**src/rtl/counter_arbiter_if.sv**
```systemverilog
// Bus between timer clients and the shared interval counter: requests and
// durations in; grant, completion pulse and live count out.
interface counter_arbiter_if #(
  parameter int N_REQ = 4,
  parameter int WIDTH = 8
);
  logic                   clr;
  logic [N_REQ-1:0]       req;
  logic [N_REQ*WIDTH-1:0] dur;
  logic [N_REQ-1:0]       gnt;
  logic [N_REQ-1:0]       done;
  logic                   busy;
  logic [WIDTH-1:0]       cnt;

  modport master (output clr, req, dur, input gnt, done, busy, cnt);
  modport slave  (input clr, req, dur, output gnt, done, busy, cnt);
endinterface

```
**src/rtl/counter_arbiter.sv**
```systemverilog
// Shares one WIDTH-bit interval counter among N_REQ requesters, one at a time.
// Define COUNTER_ARB_FIXED_PRIO_EN for fixed lowest-index priority instead of round-robin.
module counter_arbiter #(
  parameter int N_REQ = 4,
  parameter int WIDTH = 8
) (
  input logic              clk,
  input logic              rst,
  counter_arbiter_if.slave bus
);
  localparam int IDX_W = (N_REQ > 1) ? $clog2(N_REQ) : 1;

  typedef enum logic {IDLE, RUN} state_t;

  state_t           state, state_nxt;
  logic [N_REQ-1:0] gnt, gnt_nxt, done, done_nxt;
  logic [WIDTH-1:0] cnt, cnt_nxt, dur_q, dur_nxt;
  logic [IDX_W-1:0] idx, idx_nxt, win;
  logic [WIDTH-1:0] dur_arr [N_REQ];

  for (genvar i = 0; i < N_REQ; i++) begin : g_dur
    assign dur_arr[i] = bus.dur[i*WIDTH +: WIDTH];
  end

`ifdef COUNTER_ARB_FIXED_PRIO_EN
  always_comb begin
    win = '0;
    for (int k = N_REQ-1; k >= 0; k--)
      if (bus.req[IDX_W'(k)]) win = IDX_W'(k);
  end
`else
  logic [IDX_W-1:0] rr_ptr, rr_nxt, idx_inc;

  assign idx_inc = (int'(idx) == N_REQ-1) ? '0 : idx + IDX_W'(1);
  // Pointer advances past the owner whenever RUN is left (done or cancel).
  assign rr_nxt  = (state == RUN && state_nxt == IDLE) ? idx_inc : rr_ptr;

  // Scan from the farthest offset down so the nearest set bit at/after rr_ptr wins.
  always_comb begin
    logic [IDX_W-1:0] j;
    win = '0;
    j   = '0;
    for (int k = N_REQ-1; k >= 0; k--) begin
      j = IDX_W'((int'(rr_ptr) + k) % N_REQ);
      if (bus.req[j]) win = j;
    end
  end

  always_ff @(posedge clk or posedge rst)
    if (rst) rr_ptr <= '0;
    else     rr_ptr <= rr_nxt;
`endif

  always_comb begin
    state_nxt = state;
    gnt_nxt   = gnt;
    done_nxt  = '0;
    cnt_nxt   = cnt;
    dur_nxt   = dur_q;
    idx_nxt   = idx;
    case (state)
      IDLE: if (|bus.req && !bus.clr) begin
        state_nxt = RUN;
        gnt_nxt   = N_REQ'(1) << win;
        dur_nxt   = dur_arr[win];
        cnt_nxt   = '0;
        idx_nxt   = win;
      end
      RUN: begin
        if (bus.clr || !bus.req[idx]) begin
          state_nxt = IDLE;
          gnt_nxt   = '0;
          cnt_nxt   = '0;
        end else if (cnt == dur_q) begin
          state_nxt = IDLE;
          gnt_nxt   = '0;
          cnt_nxt   = '0;
          done_nxt  = gnt;
        end else begin
          cnt_nxt = cnt + WIDTH'(1);
        end
      end
      default: state_nxt = IDLE;
    endcase
  end

  always_ff @(posedge clk or posedge rst) begin
    if (rst) begin
      state <= IDLE;
      gnt   <= '0;
      done  <= '0;
      cnt   <= '0;
      dur_q <= '0;
      idx   <= '0;
    end else begin
      state <= state_nxt;
      gnt   <= gnt_nxt;
      done  <= done_nxt;
      cnt   <= cnt_nxt;
      dur_q <= dur_nxt;
      idx   <= idx_nxt;
    end
  end

  assign bus.gnt  = gnt;
  assign bus.done = done;
  assign bus.busy = (state == RUN);
  assign bus.cnt  = cnt;
endmodule
```
**src/flat_wrapper.sv**
```systemverilog
// flat-port wrapper written by rule: the top's interface ports become plain ports
module counter_arbiter_flat 
#(
  parameter int N_REQ = 4,
  parameter int WIDTH = 8
)
  (clk, rst, bus_clr, bus_req, bus_dur, bus_gnt, bus_done, bus_busy, bus_cnt);
  counter_arbiter_if #(.N_REQ(N_REQ), .WIDTH(WIDTH)) bus_i ();
  input logic clk;
  input logic rst;
  input wire logic [$bits(bus_i.clr)-1:0] bus_clr;
  input wire logic [$bits(bus_i.req)-1:0] bus_req;
  input wire logic [$bits(bus_i.dur)-1:0] bus_dur;
  output wire logic [$bits(bus_i.gnt)-1:0] bus_gnt;
  output wire logic [$bits(bus_i.done)-1:0] bus_done;
  output wire logic [$bits(bus_i.busy)-1:0] bus_busy;
  output wire logic [$bits(bus_i.cnt)-1:0] bus_cnt;
  assign bus_i.clr = bus_clr;
  assign bus_i.req = bus_req;
  assign bus_i.dur = bus_dur;
  assign bus_gnt = bus_i.gnt;
  assign bus_done = bus_i.done;
  assign bus_busy = bus_i.busy;
  assign bus_cnt = bus_i.cnt;
  counter_arbiter #(.N_REQ(N_REQ), .WIDTH(WIDTH)) u_core (.clk(clk), .rst(rst), .bus(bus_i));
endmodule
```
**config.mk**
```make
export PLATFORM = asap7
export DESIGN_NAME = counter_arbiter_flat
export DESIGN_NICKNAME = d
export VERILOG_FILES = /design/src/rtl/counter_arbiter_if.sv /design/src/rtl/counter_arbiter.sv /design/src/flat_wrapper.sv
export SDC_FILE = /design/constraint.sdc
export NUM_CORES = 1
export LEC_CHECK = 0
export ABC_CLOCK_PERIOD_IN_PS = 310
export BUFFER_PORTS_ARGS = -buffer_cell BUFx2_ASAP7_75t_R
export CELL_PAD_IN_SITES_DETAIL_PLACEMENT = 1
export CELL_PAD_IN_SITES_GLOBAL_PLACEMENT = 2
export CORE_ASPECT_RATIO = 1.75
export CORE_MARGIN = 1.5
export CORE_UTILIZATION = 28
export CORNER = BC
export CTS_CLUSTER_DIAMETER = 5
export DETAILED_ROUTE_END_ITERATION = 16
export PLACE_DENSITY = 0.68
export SYNTH_ARGS = -nofsm -noshare
export SYNTH_HDL_FRONTEND = slang
export SYNTH_SLANG_ARGS = --single-unit
```
**constraint.sdc**
```tcl
# times in ps, capacitances in fF
create_clock -name clk -period 310 [get_ports clk]
set_clock_uncertainty 5 [all_clocks]
set_input_delay 15.5 -clock clk [delete_from_list [all_inputs] [get_ports clk]]
set_output_delay 15.5 -clock clk [all_outputs]
set_load 5 [all_outputs]
```
# Yosys cells after proc, flatten, opt, wreduce, memory -nomap -nowiden
# Cells that the tools add are included.
# classes
add_sub_neg	5
mul	0
div	0
n_lt_le_gt_ge	6
n_eq_ne	4
n_shift	1
n_mux	33
n_bitwise	3
reduce_logical	8
# op_table
operator	n
8-bit two-way mux	5
4-bit two-way mux	6
8-bit binary-select mux with 2-bit select	1
8-bit one-hot mux with 2 select lines	1
2-bit by 3-bit < comparator with 1-bit output (second input constant)	5
1-bit binary-select mux with 2-bit select	5
2-bit two-way mux	5
8-bit by 1-bit adder with 8-bit output (second input constant)	1
8-bit equality test	1
1-bit two-way mux	8
4-bit one-hot mux with 2 select lines	1
2-bit by 1-bit adder with 2-bit output (second input constant)	2
2-bit adder (second input constant)	2
2-bit AND reduction	2
4-bit OR reduction	1
1-bit by 2-bit << shifter with 4-bit output (first input constant)	1
3-bit greater-or-equal comparator (second input constant)	1
3-bit != test (second input constant)	1
2-bit inverter with 3-bit output	1
2-bit by 1-bit equality test with 1-bit output (second input constant)	1
1-bit logical AND	2
1-bit logical NOT	2
2-bit by 1-bit != test with 1-bit output (second input constant)	1
1-bit inverter	2
other kinds (2)	2
# word_totals
register_bits	29
latch_bits	0
ramBits	0
romBits	0
output_inout_bits	17
wordCells	67
mem_count	0

# Logic depth before layout (Yosys ltp)
# logic_depth
depth_word	11
ltp_mapped	8
ltp_nobuf	5

# Worst setup path before layout
# OpenSTA, ideal clock, no wires.
# synth_timing
path_type	register -> register
startpoint	reg u_core.cnt[0], in the netlist u_core.bus.cnt[0]
endpoint	reg u_core.done[0], in the netlist u_core.bus.done[0]
t_arrival_ps	188.2
required_ps	289.8
path_slack_ps	101.6
stages_incl_launch_ff	7
synth_period_minus_slack_ps	208.4
cell_sequence	DFFASRHQNx1 -> XOR2x2 -> OR4x1 -> OR5x1 -> BUFx3 -> OR4x1 -> NOR2x1
# synth_between
elab_chain_len	4
# synth_rtl
element	line	text
start, declared	counter_arbiter.sv:17	logic [WIDTH-1:0] cnt, cnt_nxt, dur_q, dur_nxt;
start signal, assigned	counter_arbiter.sv:99	cnt <= cnt_nxt;
8-bit equality test	counter_arbiter.sv:74	end else if (cnt == dur_q) begin
4-bit two-way mux	counter_arbiter.sv:74	
4-bit two-way mux	counter_arbiter.sv:70	if (bus.clr || !bus.req[idx]) begin
4-bit two-way mux	counter_arbiter.sv:61	case (state)
net u_core.done_nxt[0]	counter_arbiter.sv:16	logic [N_REQ-1:0] gnt, gnt_nxt, done, done_nxt;
end signal, assigned	counter_arbiter.sv:98	done <= done_nxt;
end, declared	counter_arbiter.sv:16	
# The timed path passes the listed nets, and every way through them passes these cells.
# A chain may end at the register's enable or synchronous reset.

# Final worst setup path
# layout_timing
startpoint	reg u_core.rr_ptr[1]
endpoint	reg u_core.dur_q[5]
# layout_between
elab_chain_len	11
# layout_rtl
element	line	text
start, declared	counter_arbiter.sv:32	logic [IDX_W-1:0] rr_ptr, rr_nxt, idx_inc;
start signal, assigned	counter_arbiter.sv:51	else rr_ptr <= rr_nxt;
2-bit adder	counter_arbiter.sv:44	j = IDX_W'((int'(rr_ptr) + k) % N_REQ);
1-bit binary-select mux with 2-bit select	counter_arbiter.sv:45	if (bus.req[j]) win = j;
1-bit two-way mux (implied by the code)	counter_arbiter.sv:45	
2-bit two-way mux (3 in series)	counter_arbiter.sv:45	
2-bit two-way mux (*)	counter_arbiter.sv:45	
2-bit inverter with 3-bit output (implied by the code) (*)	counter_arbiter.sv:65	dur_nxt = dur_arr[win];
8-bit binary-select mux with 2-bit select (*)	counter_arbiter.sv:65	
8-bit two-way mux (implied by the code) (*) (2 in series)	counter_arbiter.sv:65	
end signal, assigned	counter_arbiter.sv:100	dur_q <= dur_nxt;
end, declared	counter_arbiter.sv:17	
# Mark *: on every way between the ends. The rest lies on a longest branch, timed or not. The select of a mux whose other input is x is not followed.

==> impl_metrics.yaml <==
grt:
  grt_overflow_total: 0
  grt_max_degree: 30
  grt_pass1_vias: 2389
  grt_first_pass_wirelength_mm: 1.182
  grt_use_total_pct: 5.500
timing:
  finalSetupViolCount: 0
  post-route-period-util_pct: 85.36
  worstMarginPinSlew_ps: 187.2
  clock.fmax_mhz: 3779
  layout_min_cycle_time_ps: 264.6
  relSlewSlack_pct: 41.49
  timing.hold.ws_ps: 5.607
  slew_violations: 0
  rsz0062_at_grt: "no"
  finalSetupTns_ps: 0
  hold_violations: 0
layout:
  drive_gt1_share_pct: 42.17
  fin_cells: 411
  area_growth_pct: 33.46
  n_antenna_cell: 0
  final_util_pct: 38.52
  fin_nets: 351
place:
  gp_congestion: 0.5306
  port_buffers: 55
  dp_hpwl_um: 606
  placed_cells: 379
synthesis:
  syn_inst: 210
  ys.flop_type: "DFFASRHQNx1"
  synth_area_um2: 29.28
  yosys_register_bits: 29
  synthDistinctLibCells: 34
  avgSynthCellArea_um2: 0.1394
  ys_warn_count: 1
  async_reset_ff_share_pct: 100.0
  synth_seq_area_share_pct: 37.55
die:
  fp.dieW_um: 10.73
  initial_core_util_pct: 28.86
  ios: 56
  rows: 49
  chipHeight_um: 16.53
  die_area_um2: 177.3
  core_area_um2: 101.4
clocking:
  cts_buffers: 5
  cts_tree: "done"
  cts-root-buf: "BUFx4"
  cts_sinks: 29
  h-tree-depth: 2
  clkTransAtPathRegs_ps: 17
  postCtsSetupBuffers: 0
  insertion_delay_ps: 42
  clockBufferDepth: 2
worst_setup_path:
  crit_required_ps: 333
  slowest_delay_ps: 62
  critPathLaunch: "u_core.rr_ptr[1]$_DFFE_PP0P_"
  rr_startpoint: "u_core.rr_ptr[1]$_DFFE_PP0P_"
  cp.arrival_ps: 288
  criticalPathCategory: "flip-flop to flip-flop"
  crit_path_start_kind: "flip-flop"
  crit_fanout: 11
  crit_path_end_kind: "flip-flop"
  path_common_cell: "AOI221x1"
  critical_path.cell_chain: "INVx1, AO21x1, AOI221x1, OA221x2, AOI221x1, BUFx2"
  slowest_stage: "DFFASRHQNx1"
power_and_ir_drop:
  p_leak_nw: 18.06
  power_density_mw_per_mm2: 17320
  ir_drop_mv: 3.463
  power_uw: 676.6
route:
  viasPerCell: 5.618
  wl_per_cell_um: 1.900
  drcViolationCount: 0
  dr.pass1.iters: 2
  finalWirelength_um: 781
  vias: 2309
  detail-route-antenna-nets: 0
  drtIter0Drc: 44
min_path:
  hold_class: "input pin to flip-flop"
  holdCritStartpoint: "bus_dur[3]"
job:
  cap_violations: 0
outcome:
  status: "finished, final reports clean"
-- worst max-delay path, delay by kind of cell (launching register included) --
kind                   cells  cell delay (ps)
buffers and inverters      2               39
AO/OA/AOI/OAI              4              143
flip-flops                 1               61
-- registers in the layout, indices dropped and copies added (netlist names) --
signal,cells
u_core.bus.cnt,8
u_core.dur_q,8
u_core.bus.done,4
u_core.bus.gnt,4
u_core.idx,2
u_core.rr_ptr,2
u_core.bus.busy,1
-- report_power, final --
part	internal, mW	switching [mW]	total, mW
registers	0.172	0.0521	0.224
clock network	0.0837	0.0569	0.141
logic	0.153	0.159	0.312
-- through the flow --
step                instance area (µm²)  setup WS (ps)
finish                            39.07          45.39
global route                      39.07          37.15
CTS                               39.07          46.06
detailed placement                36.26          64.33
global placement                  36.26          66.14
floorplan                         30.50          101.6
-- path summary, 6_finish.rpt --
kind	to	slack, ps	cells after the start
max in group asynchronous	u_core.rr_ptr[1]$_DFFE_PP0P_	257	2
max	u_core.dur_q[5]$_DFFE_PP0P_	45	6
min in group asynchronous	u_core.bus.cnt[6]$_DFFE_PP0P_	16	2
max reg2reg	u_core.dur_q[5]$_DFFE_PP0P_	45	6
min	u_core.dur_q[3]$_DFFE_PP0P_	6	5
min reg2reg	u_core.bus.done[0]$_DFF_PP0_	34	1
-- synthesized netlist by cell type (2+ instances only) --
cell / n / area (µm²)
INVx1: 43 / 1.881
DFFASRHQNx1: 29 / 10.99
NAND2x1: 21 / 1.837
AO21x1: 12 / 1.050
AOI221x1: 9 / 1.837
XOR2x2: 9 / 1.443
OA21x2: 8 / 0.8165
OA221x2: 8 / 1.866
AND3x1: 7 / 0.6124
BUFx2: 6 / 0.4374
NOR2x1: 6 / 0.5249
OA211x2: 6 / 0.6998
AND2x2: 5 / 0.4374
AO22x1: 5 / 0.6561
OR3x1: 4 / 0.3499
AOI21x1: 3 / 0.3499
BUFx3: 3 / 0.2624
OR2x2: 3 / 0.2624
OR4x1: 3 / 0.3062
AO221x1: 2 / 0.2916
AOI211x1: 2 / 0.3499
BUFx6f: 2 / 0.2916
OAI21x1: 2 / 0.2333
OR5x1: 2 / 0.2333
-- layer usage --
layer	part of all wire [%]	up-vias	track usage [%]	wire, µm
M7	0	-	0	0
M6	0	0	0	0
M5	7.6	0	3.054	59
M4	6.7	45	1.717	52
M3	54	97	12.61	423
M2	31	1276	9.184	246
M1	-	891	-	-
-- logic make-up after synthesis --
| group | after synthesis | synth area share, % |
|---|---|---|
| buf+inv | 55 | 10.21 |
| xor+xnor | 10 | 5.478 |
| other cells | 1 | 0.1494 |
| compound gates | 60 | 29.33 |
| simple gates | 55 | 17.28 |
| flops | 29 | 37.55 |
-- placed cells by master (no fill, tap or decap), types with 2 or more instances in the layout --
master,instances
OA211x2,6
AO21x1,12
OA221x2,8
NAND2x1,21
OR3x1,4
XOR2x2,9
AO22x1,5
OR2x2,3
AO221x1,2
BUFx12,2
OA21x2,8
AOI211x1,2
OR5x1,2
NOR2x1,6
BUFx4,5
AND3x1,7
BUFx2,79
OAI21x1,2
OR4x1,3
AOI221x1,9
DFFASRHQNx1,29
AOI21x1,3
INVx1,43
AND2x2,5
TIEHIx1,29
-- final cells by class --
type | instances | area (µm²)
Multi-Input combinational cell | 125 | 15.25
Tie cell | 29 | 1.268
Clock buffer | 7 | 0.9769
Clock inverter | 1 | 0.08748
Inverter | 43 | 1.881
Sequential cell | 29 | 10.99
Fill cell | 657 | 62.37
Tap cell | 98 | 2.858
Timing Repair Buffer | 79 | 5.759
-- timing repair --
item,CTS,global route
hold endpoints to repair,8,0
resized for setup,0,0
hold buffers,24,0
Power figures use the tool's default switching activity.
